$ cat src/rtl/serial_eq_compare_ctrl_pkg.sv
`default_nettype none
// ============================================================================
// Module      : serial_eq_pkg
// Description : Shared types and constants for the serial nibble-wise
//               equality compare controller.
// Revision    : 1.0 - initial release
// ============================================================================
package serial_eq_pkg;

  // Width of one compare step (one nibble).
  localparam int NIBBLE_W = 4;

  // Controller states.
  typedef enum logic [1:0] {
    IDLE    = 2'd0,
    COMPARE = 2'd1,
    DONE    = 2'd2
  } state_e;

  // Width of the nibble index for a given operand width; never below 1 bit.
  function automatic int calc_idx_w(input int width);
    int nibbles;
    nibbles = width / NIBBLE_W;
    return (nibbles <= 1) ? 1 : $clog2(nibbles);
  endfunction

endpackage
`default_nettype wire

$ cat src/rtl/serial_eq_compare_ctrl_if.sv
`default_nettype none
// ============================================================================
// Module      : serial_eq_compare_ctrl_if
// Description : Requester-side start handshake, abort and result bundle.
//               master = requester, slave = compare controller.
// Revision    : 1.0 - initial release
// ============================================================================
interface serial_eq_compare_ctrl_if
  import serial_eq_pkg::*;
#(
  parameter int WIDTH = 16,
  parameter int IDX_W = calc_idx_w(WIDTH)
);
  logic             start_valid;
  logic             start_ready;
  logic [WIDTH-1:0] a;
  logic [WIDTH-1:0] b;
  logic             abort;
  logic             busy;
  logic             done;
  logic             equal;
  logic [IDX_W-1:0] mismatch_idx;

  modport master (
    output start_valid, a, b, abort,
    input  start_ready, busy, done, equal, mismatch_idx
  );

  modport slave (
    input  start_valid, a, b, abort,
    output start_ready, busy, done, equal, mismatch_idx
  );
endinterface
`default_nettype wire

$ cat src/rtl/serial_eq_compare_ctrl_nibble_eq4.sv
`default_nettype none
// ============================================================================
// Module      : nibble_eq4
// Description : 4-bit equality unit: four xnor gates feeding a 4-input and.
// Revision    : 1.0 - initial release
// ============================================================================
module nibble_eq4 (
  input  wire logic [3:0] a_i,
  input  wire logic [3:0] b_i,
  output logic            eq_o
);
  logic [3:0] w_bit_eq;

  // One xnor per bit position.
  for (genvar i = 0; i < 4; i++) begin : g_bit
    assign w_bit_eq[i] = ~(a_i[i] ^ b_i[i]);
  end

  assign eq_o = &w_bit_eq;
endmodule
`default_nettype wire

$ cat src/rtl/serial_eq_compare_ctrl.sv
`default_nettype none
// ============================================================================
// Module      : serial_eq_compare_ctrl
// Description : Compares two WIDTH-bit operands one nibble per clock (LSB
//               nibble first) through a single shared 4-bit comparator, stops
//               at the first differing nibble and pulses done with the result.
// Revision    : 1.0 - initial release
// ============================================================================
module serial_eq_compare_ctrl
  import serial_eq_pkg::*;
#(
  parameter int WIDTH = 16
) (
  input  wire logic              clk,
  input  wire logic              rst_n,
  serial_eq_compare_ctrl_if.slave bus
);
  localparam int NIBBLES = WIDTH / NIBBLE_W;
  localparam int IDX_W   = calc_idx_w(WIDTH);
  localparam logic [IDX_W-1:0] C_LAST_IDX = IDX_W'(NIBBLES - 1);

  state_e           state_q, state_d;
  logic [WIDTH-1:0] a_q, b_q;
  logic [IDX_W-1:0] idx_q, idx_d;
  logic             equal_q, equal_d;
  logic [IDX_W-1:0] mism_q, mism_d;
  logic             w_load;
  logic             w_eq;

  logic [NIBBLE_W-1:0] w_a_nib [NIBBLES];
  logic [NIBBLE_W-1:0] w_b_nib [NIBBLES];

  // Split the captured operands into nibbles for the step mux.
  for (genvar i = 0; i < NIBBLES; i++) begin : g_nib
    assign w_a_nib[i] = a_q[i*NIBBLE_W +: NIBBLE_W];
    assign w_b_nib[i] = b_q[i*NIBBLE_W +: NIBBLE_W];
  end

  nibble_eq4 u_eq (
    .a_i  (w_a_nib[idx_q]),
    .b_i  (w_b_nib[idx_q]),
    .eq_o (w_eq)
  );

  // Next-state, index and result decisions; abort has top priority in COMPARE.
  always_comb begin
    state_d = state_q;
    idx_d   = idx_q;
    equal_d = equal_q;
    mism_d  = mism_q;
    w_load  = 1'b0;
    case (state_q)
      IDLE: begin
        if (bus.start_valid) begin
          w_load  = 1'b1;
          idx_d   = '0;
          state_d = COMPARE;
        end
      end
      COMPARE: begin
        if (bus.abort) begin
          state_d = IDLE;
        end else if (!w_eq) begin
          equal_d = 1'b0;
          mism_d  = idx_q;
          state_d = DONE;
        end else if (idx_q == C_LAST_IDX) begin
          equal_d = 1'b1;
          mism_d  = '0;
          state_d = DONE;
        end else begin
          idx_d = idx_q + 1'b1;
        end
      end
      DONE: begin
        state_d = IDLE;
      end
      default: begin
        state_d = IDLE;
      end
    endcase
  end

  // FSM, nibble index and result registers.
  always_ff @(posedge clk or negedge rst_n) begin
    if (!rst_n) begin
      state_q <= IDLE;
      idx_q   <= '0;
      equal_q <= 1'b0;
      mism_q  <= '0;
    end else begin
      state_q <= state_d;
      idx_q   <= idx_d;
      equal_q <= equal_d;
      mism_q  <= mism_d;
    end
  end

  // Operand capture on accept so the requester may change a/b afterwards.
  always_ff @(posedge clk or negedge rst_n) begin
    if (!rst_n) begin
      a_q <= '0;
      b_q <= '0;
    end else if (w_load) begin
      a_q <= bus.a;
      b_q <= bus.b;
    end
  end

  assign bus.start_ready  = (state_q == IDLE);
  assign bus.busy         = (state_q != IDLE);
  assign bus.done         = (state_q == DONE);
  assign bus.equal        = equal_q;
  assign bus.mismatch_idx = mism_q;
endmodule
`default_nettype wire

$ cat src/flat_wrapper.sv
// flat-port wrapper written by rule: the top's interface ports become plain ports
module serial_eq_compare_ctrl_flat import serial_eq_pkg::*;
#(
  parameter int WIDTH = 16
)
  (clk, rst_n, bus_start_valid, bus_a, bus_b, bus_abort, bus_start_ready, bus_busy, bus_done, bus_equal, bus_mismatch_idx);
  serial_eq_compare_ctrl_if #(.WIDTH(WIDTH), .IDX_W((2))) bus_i ();
  input  wire logic clk;
  input  wire logic rst_n;
  input wire logic [$bits(bus_i.start_valid)-1:0] bus_start_valid;
  input wire logic [$bits(bus_i.a)-1:0] bus_a;
  input wire logic [$bits(bus_i.b)-1:0] bus_b;
  input wire logic [$bits(bus_i.abort)-1:0] bus_abort;
  output wire logic [$bits(bus_i.start_ready)-1:0] bus_start_ready;
  output wire logic [$bits(bus_i.busy)-1:0] bus_busy;
  output wire logic [$bits(bus_i.done)-1:0] bus_done;
  output wire logic [$bits(bus_i.equal)-1:0] bus_equal;
  output wire logic [$bits(bus_i.mismatch_idx)-1:0] bus_mismatch_idx;
  assign bus_i.start_valid = bus_start_valid;
  assign bus_i.a = bus_a;
  assign bus_i.b = bus_b;
  assign bus_i.abort = bus_abort;
  assign bus_start_ready = bus_i.start_ready;
  assign bus_busy = bus_i.busy;
  assign bus_done = bus_i.done;
  assign bus_equal = bus_i.equal;
  assign bus_mismatch_idx = bus_i.mismatch_idx;
  serial_eq_compare_ctrl #(.WIDTH(WIDTH)) u_core (.clk(clk), .rst_n(rst_n), .bus(bus_i));
endmodule
$ cat config.mk
export PLATFORM = asap7
export DESIGN_NAME = serial_eq_compare_ctrl_flat
export DESIGN_NICKNAME = d
export VERILOG_FILES = /design/src/rtl/serial_eq_compare_ctrl_pkg.sv /design/src/rtl/serial_eq_compare_ctrl_if.sv /design/src/rtl/serial_eq_compare_ctrl_nibble_eq4.sv /design/src/rtl/serial_eq_compare_ctrl.sv /design/src/flat_wrapper.sv
export SDC_FILE = /design/constraint.sdc
export NUM_CORES = 1
export LEC_CHECK = 0
export BUFFER_PORTS_ARGS = -buffer_cell BUFx2_ASAP7_75t_R
export CORE_UTILIZATION = 35
export CORNER = TC
export CTS_CLUSTER_DIAMETER = 25
export DETAILED_ROUTE_END_ITERATION = 10
export MAX_ROUTING_LAYER = M5
export PLACE_DENSITY = 0.66
export SLEW_MARGIN = 20
export SYNTH_ARGS = -nofsm -noshare
export SYNTH_HDL_FRONTEND = slang
export SYNTH_SLANG_ARGS = --single-unit
$ cat constraint.sdc
# times in ps, capacitances in fF
create_clock -name clk -period 392 [get_ports clk]
set_clock_uncertainty 10 [all_clocks]
set_input_delay 58.8 -clock clk [delete_from_list [all_inputs] [get_ports clk]]
set_output_delay 58.8 -clock clk [all_outputs]
set_load 1 [all_outputs]
$ cat asap7_excerpts/config.mk
# Excerpt of asap7/config.mk
# The design's config.mk overrides what is set with ?=.
export DONT_USE_CELLS          = *x1p*_ASAP7* *xp*_ASAP7*
export DONT_USE_CELLS          += SDF* ICG*
export IO_PLACER_H             ?= M4
export IO_PLACER_V             ?= M5
export MIN_ROUTING_LAYER       ?= M2
export MIN_CLK_ROUTING_LAYER   ?= M4
export MAX_ROUTING_LAYER       ?= M7
$ cat asap7_excerpts/tech.lef
# Excerpt of asap7/lef/asap7_tech_1x_201209.lef
LAYER M2
  TYPE ROUTING ;
  DIRECTION HORIZONTAL ;
  WIDTH 0.018 ;
  PITCH 0.045 0.036 ;
END M2
LAYER M3
  TYPE ROUTING ;
  DIRECTION VERTICAL ;
  PITCH 0.036 ;
  WIDTH 0.018 ;
END M3
LAYER M4
  TYPE ROUTING ;
  DIRECTION HORIZONTAL ;
  PITCH 0.048 ;
  WIDTH 0.024 ;
END M4
LAYER M5
  TYPE ROUTING ;
  DIRECTION VERTICAL ;
  PITCH 0.048 ;
  WIDTH 0.024 ;
END M5
LAYER M6
  TYPE ROUTING ;
  DIRECTION HORIZONTAL ;
  PITCH 0.064 ;
  WIDTH 0.032 ;
END M6
LAYER M7
  TYPE ROUTING ;
  DIRECTION VERTICAL ;
  PITCH 0.064 ;
  WIDTH 0.032 ;
  TYPE ROUTING ;
  DIRECTION VERTICAL ;
END M7
# Excerpt of asap7/lef/asap7sc7p5t_28_R_1x_220121a.lef
SITE asap7sc7p5t
  CLASS CORE ;
  SIZE 0.054 BY 0.270 ;
END asap7sc7p5t
$ cat asap7_excerpts/setRC.tcl
# Excerpt of asap7/setRC.tcl
# Resistance in kohm and capacitance in fF, per um of wire. Final timing uses extracted values instead.
set_layer_rc -layer M2 -resistance 4.62311E-02 -capacitance 1.84542E-01
set_layer_rc -layer M3 -resistance 3.63251E-02 -capacitance 1.53955E-01
set_layer_rc -layer M4 -resistance 2.03083E-02 -capacitance 1.89434E-01
set_layer_rc -layer M5 -resistance 1.93005E-02 -capacitance 1.71593E-01
set_layer_rc -layer M6 -resistance 1.18619E-02 -capacitance 1.76146E-01
set_layer_rc -layer M7 -resistance 1.25311E-02 -capacitance 1.47030E-01
set_wire_rc -signal -resistance 3.23151E-02 -capacitance 1.73323E-01
set_wire_rc -clock -resistance 5.13971E-02 -capacitance 1.44549E-01
$ cat asap7_excerpts/cells.lib
/* Parts of the Liberty data used for synthesis and timing (excerpt, values as in the source). It
   holds, for a selection of cell families, the type with the most total area after synthesis (run
   1). It also covers part of the worst setup path after synthesis (run 1). Delay tables are given
   for some arcs of that path, cut to the rows and columns near its slews and loads. Where several
   tables fit an arc's edges, the slowest sets its delay; tables that set no delay on this path are
   left out. Units and nominal conditions, the same in each file, are given once. Everything else is
   left out. */
/* asap7/lib/NLDM/asap7sc7p5t_AO_RVT_TT_nldm_211120.lib.gz */
library (asap7sc7p5t_AO_RVT_TT_nldm_211120) {
  delay_model : table_lookup;
  capacitive_load_unit (1,ff);
  leakage_power_unit : "1pW";
  time_unit : "1ps";
  voltage_unit : "1V";
  nom_temperature : 25;
  nom_voltage : 0.7;
  operating_conditions (PVT_0P7V_25C) {
    process : 1;
    temperature : 25;
    voltage : 0.7;
  }
  cell (AO21x1_ASAP7_75t_R) {
    area : 0.08748;
    leakage_power () {
      value : 121.333;
    }
    pin (Y) {
      direction : output;
      function : "(A1 * A2) + (B)";
      max_capacitance : 46.08;
    }
    pin (A1) {
      direction : input;
      capacitance : 0.556025;
      rise_capacitance : 0.556025;
      fall_capacitance : 0.547479;
    }
    pin (A2) {
      direction : input;
      capacitance : 0.57002;
      rise_capacitance : 0.57002;
      fall_capacitance : 0.56961;
    }
    pin (B) {
      direction : input;
      capacitance : 0.570737;
      rise_capacitance : 0.56451;
      fall_capacitance : 0.570737;
    }
  }
}
/* asap7/lib/NLDM/asap7sc7p5t_INVBUF_RVT_TT_nldm_220122.lib.gz */
library (asap7sc7p5t_INVBUF_RVT_TT_nldm_211120) {
  lu_table_template (delay_template_7x7_x1) {
    variable_1 : input_net_transition;
    variable_2 : total_output_net_capacitance;
  }
  cell (BUFx12f_ASAP7_75t_R) {
    area : 0.26244;
    pin (Y) {
      direction : output;
      function : "A";
      max_capacitance : 368.64;
      timing () {
        related_pin : "A";
        timing_sense : positive_unate;
        timing_type : combinational;
        cell_rise (delay_template_7x7_x1) {
          index_1 ("5, 10, 20, 40");
          index_2 ("5.76, 11.52, 23.04");
          values ( \
            "15.1862, 17.7752, 22.2719", \
            "16.961, 19.547, 24.0485", \
            "20.194, 22.7676, 27.2723", \
            "25.062, 27.7024, 32.2982" \
          );
        }
      }
    }
    pin (A) {
      direction : input;
      capacitance : 2.34288;
      rise_capacitance : 2.34288;
      fall_capacitance : 2.34141;
    }
  }
}
/* asap7/lib/NLDM/asap7sc7p5t_OA_RVT_TT_nldm_211120.lib.gz */
library (asap7sc7p5t_OA_RVT_TT_nldm_211120) {
  lu_table_template (delay_template_7x7_x1) {
    variable_1 : input_net_transition;
    variable_2 : total_output_net_capacitance;
  }
  cell (OA211x2_ASAP7_75t_R) {
    area : 0.11664;
    leakage_power () {
      value : 158.446;
    }
    pin (Y) {
      direction : output;
      function : "(A1 * B * C) + (A2 * B * C)";
      max_capacitance : 92.16;
    }
    pin (A1) {
      direction : input;
      capacitance : 0.488092;
      rise_capacitance : 0.483123;
      fall_capacitance : 0.488092;
    }
    pin (A2) {
      direction : input;
      capacitance : 0.516908;
      rise_capacitance : 0.516651;
      fall_capacitance : 0.516908;
    }
    pin (B) {
      direction : input;
      capacitance : 0.393812;
      rise_capacitance : 0.393812;
      fall_capacitance : 0.387549;
    }
    pin (C) {
      direction : input;
      capacitance : 0.404454;
      rise_capacitance : 0.404454;
      fall_capacitance : 0.395856;
    }
  }
  cell (OAI22x1_ASAP7_75t_R) {
    area : 0.1458;
    pin (Y) {
      direction : output;
      function : "(!A1 * !A2) + (!B1 * !B2)";
      max_capacitance : 46.08;
      timing () {
        related_pin : "A2";
        timing_sense : negative_unate;
        timing_type : combinational;
        when : "(!A1 * B1 * !B2)";
        cell_rise (delay_template_7x7_x1) {
          index_1 ("5, 10, 20");
          index_2 ("0.72, 1.44");
          values ( \
            "10.2263, 13.2355", \
            "11.6709, 14.6971", \
            "14.684, 17.8365" \
          );
        }
      }
    }
    pin (A1) {
      direction : input;
      capacitance : 1.07027;
      rise_capacitance : 1.05422;
      fall_capacitance : 1.07027;
    }
    pin (A2) {
      direction : input;
      capacitance : 1.2082;
      rise_capacitance : 1.2082;
      fall_capacitance : 1.20629;
    }
    pin (B1) {
      direction : input;
      capacitance : 0.978748;
      rise_capacitance : 0.977069;
      fall_capacitance : 0.978748;
    }
    pin (B2) {
      direction : input;
      capacitance : 1.12179;
      rise_capacitance : 1.12179;
      fall_capacitance : 1.1063;
    }
  }
}
/* asap7/lib/NLDM/asap7sc7p5t_SEQ_RVT_TT_nldm_220123.lib */
library (asap7sc7p5t_SEQ_RVT_TT_nldm_220123) {
  lu_table_template (delay_template_7x7) {
    variable_1 : input_net_transition;
    variable_2 : total_output_net_capacitance;
  }
  cell (DFFASRHQNx1_ASAP7_75t_R) {
    area : 0.37908;
    leakage_power () {
      value : 288.555;
    }
    pin (QN) {
      direction : output;
      function : "IQN";
      max_capacitance : 46.08;
      timing () {
        related_pin : "CLK";
        timing_sense : non_unate;
        timing_type : rising_edge;
        cell_rise (delay_template_7x7) {
          index_1 ("5, 10");
          index_2 ("1.44, 2.88");
          values ( \
            "56.4726, 65.0016", \
            "58.1956, 66.7304" \
          );
        }
      }
    }
    pin (CLK) {
      direction : input;
      capacitance : 0.462899;
      rise_capacitance : 0.462899;
      fall_capacitance : 0.461096;
    }
    pin (D) {
      direction : input;
      capacitance : 0.561679;
      rise_capacitance : 0.561679;
      fall_capacitance : 0.558755;
    }
    pin (RESETN) {
      direction : input;
      capacitance : 0.73979;
      rise_capacitance : 0.73979;
      fall_capacitance : 0.737324;
    }
    pin (SETN) {
      direction : input;
      capacitance : 1.07945;
      rise_capacitance : 1.07724;
      fall_capacitance : 1.07945;
    }
    ff (IQN,IQNN) {
      clear : "!SETN";
      clocked_on : "CLK";
      next_state : "!D";
      preset : "!RESETN";
    }
  }
}
/* asap7/lib/NLDM/asap7sc7p5t_SIMPLE_RVT_TT_nldm_211120.lib.gz */
library (asap7sc7p5t_SIMPLE_RVT_TT_nldm_211120) {
  lu_table_template (delay_template_7x7_x1) {
    variable_1 : input_net_transition;
    variable_2 : total_output_net_capacitance;
  }
  cell (OR4x1_ASAP7_75t_R) {
    area : 0.10206;
    pin (Y) {
      direction : output;
      function : "(A) + (B) + (C) + (D)";
      max_capacitance : 46.08;
      timing () {
        related_pin : "D";
        timing_sense : positive_unate;
        timing_type : combinational;
        cell_fall (delay_template_7x7_x1) {
          index_1 ("5, 10, 20, 40");
          index_2 ("0.72, 1.44");
          values ( \
            "36.674, 40.7448", \
            "37.6846, 41.7428", \
            "39.549, 43.6281", \
            "42.9612, 47.0284" \
          );
        }
      }
    }
    pin (A) {
      direction : input;
      capacitance : 0.596175;
      rise_capacitance : 0.596175;
      fall_capacitance : 0.592498;
    }
    pin (B) {
      direction : input;
      capacitance : 0.551855;
      rise_capacitance : 0.541074;
      fall_capacitance : 0.551855;
    }
    pin (C) {
      direction : input;
      capacitance : 0.547777;
      rise_capacitance : 0.537029;
      fall_capacitance : 0.547777;
    }
    pin (D) {
      direction : input;
      capacitance : 0.567232;
      rise_capacitance : 0.554792;
      fall_capacitance : 0.567232;
    }
  }
}
== Cells and area after synthesis (run 1), for the excerpt's cell types ==
{| class="wikitable"
|+ Instances and area
! library cell !! count !! total area (um^2)
|-
| DFFASRHQNx1 || 39 || 14.784
|-
| AO21x1 || 34 || 2.974
|-
| OA211x2 || 16 || 1.866
|-
| OAI22x1 || 6 || 0.875
|-
| BUFx12f || 2 || 0.525
|-
| OR4x1 || 4 || 0.408
|-
| other types (17) || 105 || 8.515
|-
| all cells || 206 || 29.947
|}

== Slew, load and delay along the worst setup path after synthesis (run 1) ==
Ideal clock, no wire load.

* Path type: reg2reg
* Launch clock arrival: 0.0 ps

{| class="wikitable"
|+ Arcs
! library cell !! timing arc !! edges !! input transition (ps) !! load capacitance (fF) !! arc delay (ps)
|-
| DFFASRHQNx1 || CLK->QN || rise->rise || 0.0 || 2.34 || 60.1
|-
| BUFx12f || A->Y || rise->rise || 34.5 || 10.53 || 25.9
|-
| BUFx12f || A->Y || rise->rise || 13.9 || 9.42 || 19.9
|-
| NAND2x1 || B->Y || rise->fall || 12.4 || 0.39 || 7.6
|-
| OA211x2 || B->Y || fall->fall || 9.0 || 1.67 || 37.1
|-
| OR4x1 || D->Y || fall->fall || 16.4 || 0.58 || 38.1
|-
| AO22x2 || B2->Y || fall->fall || 13.1 || 3.82 || 33.1
|-
| OA31x2 || A2->Y || fall->fall || 19.4 || 2.97 || 31.2
|-
| OAI22x1 || A2->Y || fall->rise || 18.6 || 0.56 || 13.6
|}

* Arrival: 266.5 ps
* Required time: 353.7 ps
* Slack: 87.2 ps

==> metrics, run 1 <==
outcome=complete, no violations; Peak Freq=3180 MHz; setup violators final=0; xor/xnor share of the synthesized area=0%; CP Class=flip-flop to flip-flop; leading post-synthesis cells by cell area=DFFASRHQNx1, AO21x1, OA211x2; syn avg cell area=between 0.1 and 0.15 um^2; unrepaired setup endpoints after global routing=false; Placer Congestion=0.574; Worst Max-Slew Pin Slew=168 ps; die area=~130 um^2; Sw Share=between 30% and 40%; area leader, netlist=DFFASRHQNx1; area grow syn2layout=21.4%; #FFs+latches synth=39; Top FF cell, synth=DFFASRHQNx1; Post-Synthesis Cells=a little over 200; M4 wire length=~33 um; residual DRC count=0; Hold Path Class=primary input to flip-flop; hold depth=2; mapped cell area=~30 um^2; worst path arrival time=about 340 ps; DR pass1 iterations=3; total track usage=approximately 7%; synth warn=1; R2R Path Start=u_core.idx_q[0]; DRT M2 WL=between 200 and 250 um; H-tree depth=2; Worst Hold Launch=bus_b[1]; P_leak=about 23 nW; logic gate share of total power=between 30% and 40%; most common cell in the netlist=DFFASRHQNx1; routed wl M3=~230 um; hold_ws=between 7 and 8 ps; Flop pwr share=roughly 45%; Post-synth top cells=DFFASRHQNx1, AO21x1, INVx1; CTS Hold Bufs=0; core area=a little over 80 um^2; adder-cell share of the synthesized area=0%; Clock power frac=19.9%; Worst-Skew Late Latency=approximately 54 ps; share of cells above drive strength 1=roughly a third; post-CTS setup buffers=0; Initial Utilization=about 37%; DP Area=between 30 and 40 um^2; Worst setup startpoint=u_core.idx_q[0]; internal power=between 0.0002 and 0.00025 W; fin nets=320; clk buf depth=2; placed wire-length estimate=394 um; crit path max fanout=37; GRT overflow=0; worst-case reg-to-reg path depth=7; CTS root buf=BUFx2; Port Buffer Count=roughly 40; clk slew on worst S/H paths=~37 ps; slowest cell on the critical path=DFFASRHQNx1; sequential-to-total area share from yosys stat=between 40% and 50%; final wirelength=527 um; final instance area=between 30 and 40 um^2; vias in the first global route=between 1,500 and 2,000; crit path launch type=flip-flop; fin crit share=roughly four fifths; pwr dens=9120 mW/mm^2; DRT iter0 DRCs=69; die width=11.3 um; row count=33; Period minus WS final=between 300 and 400 ps; # diodes=0; Async S/R FF share, synth=100%; pin count of the biggest net entering global routing=51; Tot Pwr=0.000332 W; headroom to the max-slew limit=between 40% and 50%; Final Hold Viols=0; area fraction of the dominant cell type after synthesis=between 40% and 50%; CTS tree=built; MaxCap Viol Count=0; Crit. End Element=flip-flop; CTS sink cnt=39; via count=2,001; Max IR drop VDD=between 1.5 and 2 mV; Ports=42; worst-path cell chain=BUFx6f > NAND2x1 > OA211x2 > OR4x1 > AO22x2 > NOR2x2 > AO32x1; drt wl/cell=between 1.5 and 2 um; CP Data Required Time=417 ps; post-synthesis cell type count=23; Compound-Gate Fraction of Synth Area=roughly 23%; setup tns final=0 ps; Slew Viols, Final=0; CTS Buf Count=5; largest family of logic cells by synthesized area=compound AO/OA/AOI/OAI gates; Post-DRT Antenna Nets=0; Post-CTS Resized=0; Avg Vias per Cell=5.70; post-synthesis simple-gate area fraction=19.2%; Net Switching=around 0.00011 W; first-pass GRT wire length=about 880 um; CP max stage delay=~66 ps; Die Ht=about 11 um
[metal layers]
layer | up-vias | part of all wire, % | GRT usage [%]
M7 | - | 0 | -
M6 | 0 | 0 | -
M5 | 0 | 4.0 | 1.78
M4 | 23 | 6.3 | 1.61
M3 | 86 | 43 | 9.71
M2 | 1093 | 46 | 13.6
M1 | 799 | - | -
[critical path, delay by kind of cell (launching register included)]
kind	cells	cell delay, ps
flops	1	66
compound gates	3	104
buf+inv	1	39
simple gates	3	73
[path summary, 6_finish.rpt]
path | slack (ps) | end
worst max-delay path | 77 | u_core.idx_q[1]
worst min-delay path | 8 | u_core.b_q[1]
worst min register to register | 47 | u_core.bus.mismatch_idx[1]
max in group asynchronous | 315 | u_core.b_q[10]
min in group asynchronous | 20 | u_core.bus.equal
worst max register to register | 77 | u_core.idx_q[1]
[kinds of logic (layout without fill, tap and decap cells)]
logic type / Yosys count / in the layout
and+or+nand+nor: 64 / 64
AOI/OAI and AO/OA: 63 / 63
other: 1 / 39
buffers and inverters: 39 / 80
DFF: 39 / 39
[state kept, by name (all words and copies together), names as in the netlist]
signal and flops:
u_core.bus.mismatch_idx 2, u_core.b_q 16, u_core.a_q 16, u_core.idx_q 2, u_core.bus.equal 1, u_core.state_q 2
[through the flow]
stage | setup WS, ps | util [%] | cells
after CTS | 77.7 | 44.5 | 351
after global routing | 67.5 | 44.5 | 351
after floorplan | 87.2 | - | 244
after detailed placement | 85.2 | 43.6 | 343
final | 77.1 | 44.5 | 351
after global placement | 89.9 | 43.6 | 343
[cell type report]
class | instances | area [um^2]
Sequential cell | 39 | 14.8
Timing Repair Buffer | 45 | 3.40
Clock buffer | 7 | 0.642
Tap cell | 66 | 1.92
Fill cell | 446 | 45.4
Multi-Input combinational cell | 127 | 12.6
Tie cell | 39 | 1.71
Clock inverter | 1 | 0.0875
Inverter | 27 | 1.18
[power groups by stage]
stage	registers [W]	logic (W)	clock network (W)
after floorplan	0.000151	0.0000990	0
after global placement	0.000154	0.000114	0
after detailed placement	0.000154	0.000115	0
after CTS	0.000151	0.000115	0.0000673
after global routing	0.000152	0.000122	0.0000711
final	0.000151	0.000115	0.0000658
[placed cells by master (no fill, tap or decap)]
cell,netlist,layout
AND4x1,1,1
TIEHIx1,1,39
INVx4,0,1
AO21x1,34,34
BUFx6f,0,1
NAND2x1,16,16
AND2x2,18,18
NOR2x1,19,19
DFFASRHQNx1,39,39
NOR2x2,1,1
OA31x2,2,2
AO31x2,1,1
AO22x2,2,2
AND3x1,2,2
OA21x2,1,1
BUFx10,0,1
BUFx3,3,3
BUFx2,7,47
OA211x2,16,16
AO32x1,1,1
OR2x2,2,2
INVx1,27,27
OAI22x1,6,6
OR3x2,1,1
OR4x1,4,4
(Power assumes the default switching activity.)
==> run 2, diff against run 1 <==
PLACE_DENSITY = 0.68   (was 0.66)
clock period = 280 ps   (was 392 ps; I/O delays follow)
==> run 2 against run 1 <==
  * The run now ends with setup timing unresolved
  * Die area did not move
  * Core utilization is 2.3 points higher
  * Total power increased by 46%
  * Register-to-register slack got worse by 100 ps
  * Critical endpoint is now u_core.bus.mismatch_idx[1]
==> metrics, run 2 (same netlist as run 1, synthesis figures left out) <==
vias in the first global route=2,093 (was 1,905); CTS tree=built (unchanged); Placer Congestion=0.568 (was 0.574); outcome=complete, but fails checks (was complete, no violations); die width=11.3 um (unchanged); Post-DRT Antenna Nets=0 (unchanged); first-pass GRT wire length=929 um (was 875 um); Die Ht=11.3 um (unchanged); Avg Vias per Cell=5.66 (was 5.70); R2R Setup Slk=-23 ps (was 77 ps); Slew Viols, Final=0 (unchanged); CP Class=flip-flop to flip-flop (unchanged); placed wire-length estimate=421 um (was 394 um); Regs by FF count=u_core.a_q x16, u_core.b_q x16 (unchanged); fin crit share=108% (was 80.3%); clk slew on worst S/H paths=37 ps (about the same); Ports=42 (unchanged); unrepaired setup endpoints after global routing=true (was false); CTS Buf Count=5 (unchanged); GRT overflow=0 (unchanged); most frequent cells in the layout=BUFx2, DFFASRHQNx1, TIEHIx1 (unchanged); pwr dens=12,600 mW/mm^2 (was 9120 mW/mm^2); Final WS setup=-23.4 ps (was 77.1 ps); slowest cell on the critical path=DFFASRHQNx1 (unchanged); crit path max fanout=33 (was 37); final wirelength=556 um (was 527 um); worst path arrival time=327 ps (was 340 ps); Worst Max-Slew Pin Slew=177 ps (was 168 ps); Initial Utilization=36.6% (unchanged); core area=81.8 um^2 (unchanged); setup tns final=-111 ps (was 0 ps); Crit. End Element=flip-flop (unchanged); Final Hold Viols=0 (unchanged); area grow syn2layout=27.8% (was 21.4%); DRT iter0 DRCs=39 (was 69); hold_ws=5.79 ps (was 7.92 ps); Hold Path Class=primary input to asynchronous set/reset pin (was primary input to flip-flop); R2R Path End=u_core.bus.mismatch_idx[1] (was u_core.idx_q[1]); placed insts=347 (was 343); R2R Path Start=u_core.idx_q[0] (unchanged); headroom to the max-slew limit=44.7% (was 47.5%); worst-path cell chain=BUFx10 > NAND2x1 > OA211x2 > OR4x1 > AO22x2 > OA31x2 > OAI22x1 (was BUFx6f > NAND2x1 > OA211x2 > OR4x1 > AO22x2 > NOR2x2 > AO32x1); die area=127 um^2 (unchanged); Worst setup startpoint=u_core.idx_q[0] (unchanged); Layout Cells excl Fill=371 (was 351); CP Data Required Time=304 ps (was 417 ps); setup violators final=6 (was 0); H-tree depth=2 (unchanged); DR pass1 iterations=2 (was 3); residual DRC count=0 (unchanged); Port Buffer Count=41 (unchanged); end point of the critical path=u_core.bus.mismatch_idx[1] (was u_core.idx_q[1]); worst-case reg-to-reg path depth=7 (unchanged); row count=33 (unchanged); share of cells above drive strength 1=38.7% (was 34.0%); CTS root buf=BUFx2 (unchanged); Max IR drop VDD=2.89 mV (was 1.54 mV); via count=2,101 (was 2,001); CTS sink cnt=39 (unchanged); # diodes=0 (unchanged); total track usage=7.43% (was 7.06%); Period minus WS final=303 ps (was 315 ps); drt wl/cell=1.50 um (about the same); pin count of the biggest net entering global routing=40 (was 51); failing checks=setup timing; clk buf depth=2 (unchanged); P_leak=25.7 nW (was 23.2 nW); fin nets=340 (was 320); CP max stage delay=65 ps (was 66 ps); most common cell after layout, fill and taps aside=BUFx2 (unchanged); Worst-Skew Late Latency=54 ps (about the same); Peak Freq=3300 MHz (was 3180 MHz); MaxCap Viol Count=0 (unchanged); crit path launch type=flip-flop (unchanged); final core occ=46.8% (was 44.5%)
run 2: power breakdown:
part / total, W / switching (W) / internal, W / leakage, nW
logic: 0.000172 / 0.0000832 / 0.0000884 / 18.2
clock network: 0.000100 / 0.0000538 / 0.0000465 / 0.964
registers: 0.000212 / 0.0000254 / 0.000186 / 6.49
total: 0.000484 / 0.000162 / 0.000321 / 25.7
run 2: how the worst min path moves through the flow:
stage,startpoint,to,slack (ps)
floorplan,rst_n,u_core.a_q[0],11
global placement,u_core.bus.mismatch_idx[0],u_core.bus.mismatch_idx[0],46
detailed placement,u_core.bus.mismatch_idx[0],u_core.bus.mismatch_idx[0],47
CTS,bus_a[0],u_core.a_q[0],6
global route,bus_a[11],u_core.a_q[11],4
finish,rst_n,u_core.b_q[6],6
run 2: per-stage QoR:
stage	total power, W	instance area (um^2)	setup WS [ps]
2_1_floorplan	0.000350	31.6	-22.2
3_3_place_gp	0.000381	36.2	-15.1
3_5_place_dp	0.000383	36.2	-17.9
4_1_cts	0.000486	38.3	-22.3
5_1_grt	0.000502	38.3	-30.7
6_report	0.000484	38.3	-23.4
run 2: layer usage:
| metal | up-vias | wire length (um) | GRT usage (%) |
|---|---|---|---|
| M1 | 839 | - | - |
| M2 | 1156 | 228 | 12.6 |
| M4 | 23 | 41 | 2.00 |
| M7 | - | 0 | - |
| M3 | 83 | 266 | 11.1 |
| M5 | 0 | 20 | 2.18 |
| M6 | 0 | 0 | - |
run 2: area by class of cell:
class,instances,area [um^2]
Inverter,27,1.18
Fill cell,433,43.5
Tie cell,39,1.71
Timing Repair Buffer,65,5.15
Sequential cell,39,14.8
Clock inverter,1,0.0729
Clock buffer,7,0.744
Tap cell,66,1.92
Multi-Input combinational cell,127,12.7
run 2: worst max-delay path, delay by kind of cell, from the launching register on:
family | cells | cell delay, ps
buffers and inverters | 1 | 36
DFF | 1 | 65
AOI/OAI and AO/OA | 4 | 118
and+or+nand+nor | 2 | 50
run 2: what timing repair did:
| action | 4_1_cts | 5_1_grt |
|---|---|---|
| gates resized for setup | 1 | 0 |
| endpoints found under the setup margin | 6 | 7 |
| endpoints found under the hold margin | 16 | 0 |
| hold buffers | 16 | 0 |
| setup buffers | 0 | 0 |
==> run 3, diff against run 2 <==
CELL_PAD_IN_SITES_DETAIL_PLACEMENT = 0   (was unset)
CELL_PAD_IN_SITES_GLOBAL_PLACEMENT = 1   (was unset)
PLACE_DENSITY = 0.79   (was 0.68)
==> run 3 against run 2 <==
  * The flow still finishes with violations (setup timing)
  * Via count fell by 3.0%
  * Sequential cell count unchanged
  * Total power down 0.28%
  * Final area increased by 1.0%
  * Fmax about the same
  * Global-route usage down 0.24 points
  * Worst setup slack got worse by 0.12 ps
  * Critical path type unchanged
==> metrics, run 3 (same netlist as run 1, synthesis figures left out) <==
Worst Max-Slew Pin Slew=168 ps (was 177 ps); setup tns final=-130 ps (was -111 ps); Die Ht=11.3 um (unchanged); end point of the critical path=u_core.bus.mismatch_idx[0] (was u_core.bus.mismatch_idx[1]); Regs by FF count=u_core.a_q x16, u_core.b_q x16 (unchanged); Post-CTS Resized=0 (was 1); Final WS setup=-23.5 ps (was -23.4 ps); # diodes=0 (unchanged); Worst setup startpoint=u_core.idx_q[0] (unchanged); Worst-Skew Late Latency=53 ps (was 54 ps); Initial Utilization=36.6% (unchanged); Crit. End Element=flip-flop (unchanged); hold_ws=6.17 ps (was 5.79 ps); worst-case reg-to-reg path depth=7 (unchanged); failing checks=setup timing (unchanged); worst path arrival time=327 ps (about the same); total track usage=7.19% (was 7.43%); clk buf depth=2 (unchanged); first-pass GRT wire length=893 um (was 929 um); placed insts=351 (was 347); core area=81.8 um^2 (unchanged); Post-DRT Antenna Nets=0 (unchanged); CP Class=flip-flop to flip-flop (unchanged); R2R Path Start=u_core.idx_q[0] (unchanged); CTS tree=built (unchanged); R2R Setup Slk=-24 ps (was -23 ps); headroom to the max-slew limit=47.4% (was 44.7%); unrepaired setup endpoints after global routing=true (unchanged); CP Data Required Time=303 ps (was 304 ps); most frequent cells in the layout=BUFx2, DFFASRHQNx1, TIEHIx1 (unchanged); drt wl/cell=1.45 um (was 1.50 um); Period minus WS final=304 ps (was 303 ps); CTS sink cnt=39 (unchanged); Max IR drop VDD=3.00 mV (was 2.89 mV); share of cells above drive strength 1=39.0% (was 38.7%); outcome=complete, but fails checks (unchanged); Ports=42 (unchanged); P_leak=26.5 nW (was 25.7 nW); die area=127 um^2 (unchanged); GRT overflow=0 (unchanged); CP max stage delay=72 ps (was 65 ps); Peak Freq=3290 MHz (was 3300 MHz); Avg Vias per Cell=5.45 (was 5.66); clk slew on worst S/H paths=34 ps (was 37 ps); setup violators final=7 (was 6); DR pass1 iterations=4 (was 2); via count=2,037 (was 2,101); pin count of the biggest net entering global routing=40 (unchanged); Layout Cells excl Fill=374 (was 371); CTS Buf Count=5 (unchanged); H-tree depth=2 (unchanged); Placer Congestion=0.554 (was 0.568); fin crit share=108% (about the same); routed wl M3=252 um (was 266 um); slowest cell on the critical path=DFFASRHQNx1 (unchanged); DRT M2 WL=228 um (unchanged); worst-path cell chain=BUFx6f > NAND2x1 > OA211x2 > OR4x1 > AO22x2 > OA31x2 > OAI22x1 (was BUFx10 > NAND2x1 > OA211x2 > OR4x1 > AO22x2 > OA31x2 > OAI22x1); crit path max fanout=19 (was 33); final core occ=47.3% (was 46.8%); vias in the first global route=2,026 (was 2,093); final wirelength=541 um (was 556 um); die width=11.3 um (unchanged); row count=33 (unchanged); Slew Viols, Final=0 (unchanged); Hold Path Class=primary input to asynchronous set/reset pin (unchanged); most common cell after layout, fill and taps aside=BUFx2 (unchanged); R2R Path End=u_core.bus.mismatch_idx[0] (was u_core.bus.mismatch_idx[1]); placed wire-length estimate=420 um (was 421 um); pwr dens=12,500 mW/mm^2 (was 12,600 mW/mm^2); Final Hold Viols=0 (unchanged); crit path launch type=flip-flop (unchanged); residual DRC count=0 (unchanged); pre-CTS WS=-21.9 ps (was -17.9 ps); Port Buffer Count=41 (unchanged); fin nets=344 (was 340); MaxCap Viol Count=0 (unchanged); area grow syn2layout=29.1% (was 27.8%); Filler Cells Inserted=462 (was 433); CTS root buf=BUFx2 (unchanged); DRT iter0 DRCs=61 (was 39); M4 wire length=40 um (was 41 um)
run 3: changes by cell type in the layout (fill, tap and decap cells not counted), sizes merged:
cell  previous run  this run
BUF             72        76
INV             28        27
run 3: timing repair:
| item | in CTS | in global routing |
|---|---|---|
| hold buffers | 16 | 0 |
| endpoints found under the setup margin | 7 | 7 |
| hold endpoints to repair | 16 | 0 |
| setup buffers | 0 | 0 |
run 3: worst max-delay path: cells and delay by family (launching register included):
family	cells	cell delay [ps]
buffers and inverters	1	32
DFF	1	72
and+or+nand+nor	2	49
AOI/OAI and AO/OA	4	117
run 3: worst min path at each step:
| stage | from | cells past startpoint | end | slack, ps |
|---|---|---|---|---|
| detailed placement | u_core.bus.mismatch_idx[1] | 1 | u_core.bus.mismatch_idx[1] | 47 |
| floorplan | rst_n | 0 | u_core.a_q[0] | 11 |
| global route | bus_b[10] | 3 | u_core.b_q[10] | 4 |
| global placement | u_core.bus.mismatch_idx[1] | 1 | u_core.bus.mismatch_idx[1] | 46 |
| finish | rst_n | 1 | u_core.bus.equal | 6 |
| CTS | bus_b[1] | 3 | u_core.b_q[1] | 8 |
run 3: report_power, final:
group	internal, W	switching, W
Sequential	0.000186	0.0000237
Clock	0.0000451	0.0000515
Combinational	0.0000920	0.0000836
run 3: per-layer routing:
| layer | GRT usage [%] | part of all wire [%] |
|---|---|---|
| M2 | 12.5 | 42 |
| M3 | 10.7 | 47 |
| M4 | 2.07 | 7.4 |
| M5 | 1.81 | 3.5 |
| M6 | - | 0 |
| M7 | - | 0 |
run 3: final cells by class:
type	count	area, um^2	share of cell area [%]
inverter	27	1.18	3.06
clock buffer	7	0.744	1.92
multi-input combinational	127	12.6	32.7
tie	39	1.71	4.41
timing repair buffer	69	5.67	14.7
tap	66	1.92	4.98
sequential	39	14.8	38.2
run 3: stage by stage:
| stage | area [um^2] | power [W] |
|---|---|---|
| after floorplan | 31.6 | 0.000350 |
| after global placement | 36.7 | 0.000386 |
| after detailed placement | 36.7 | 0.000387 |
| after CTS | 38.7 | 0.000485 |
| after global routing | 38.7 | 0.000500 |
| final | 38.7 | 0.000482 |
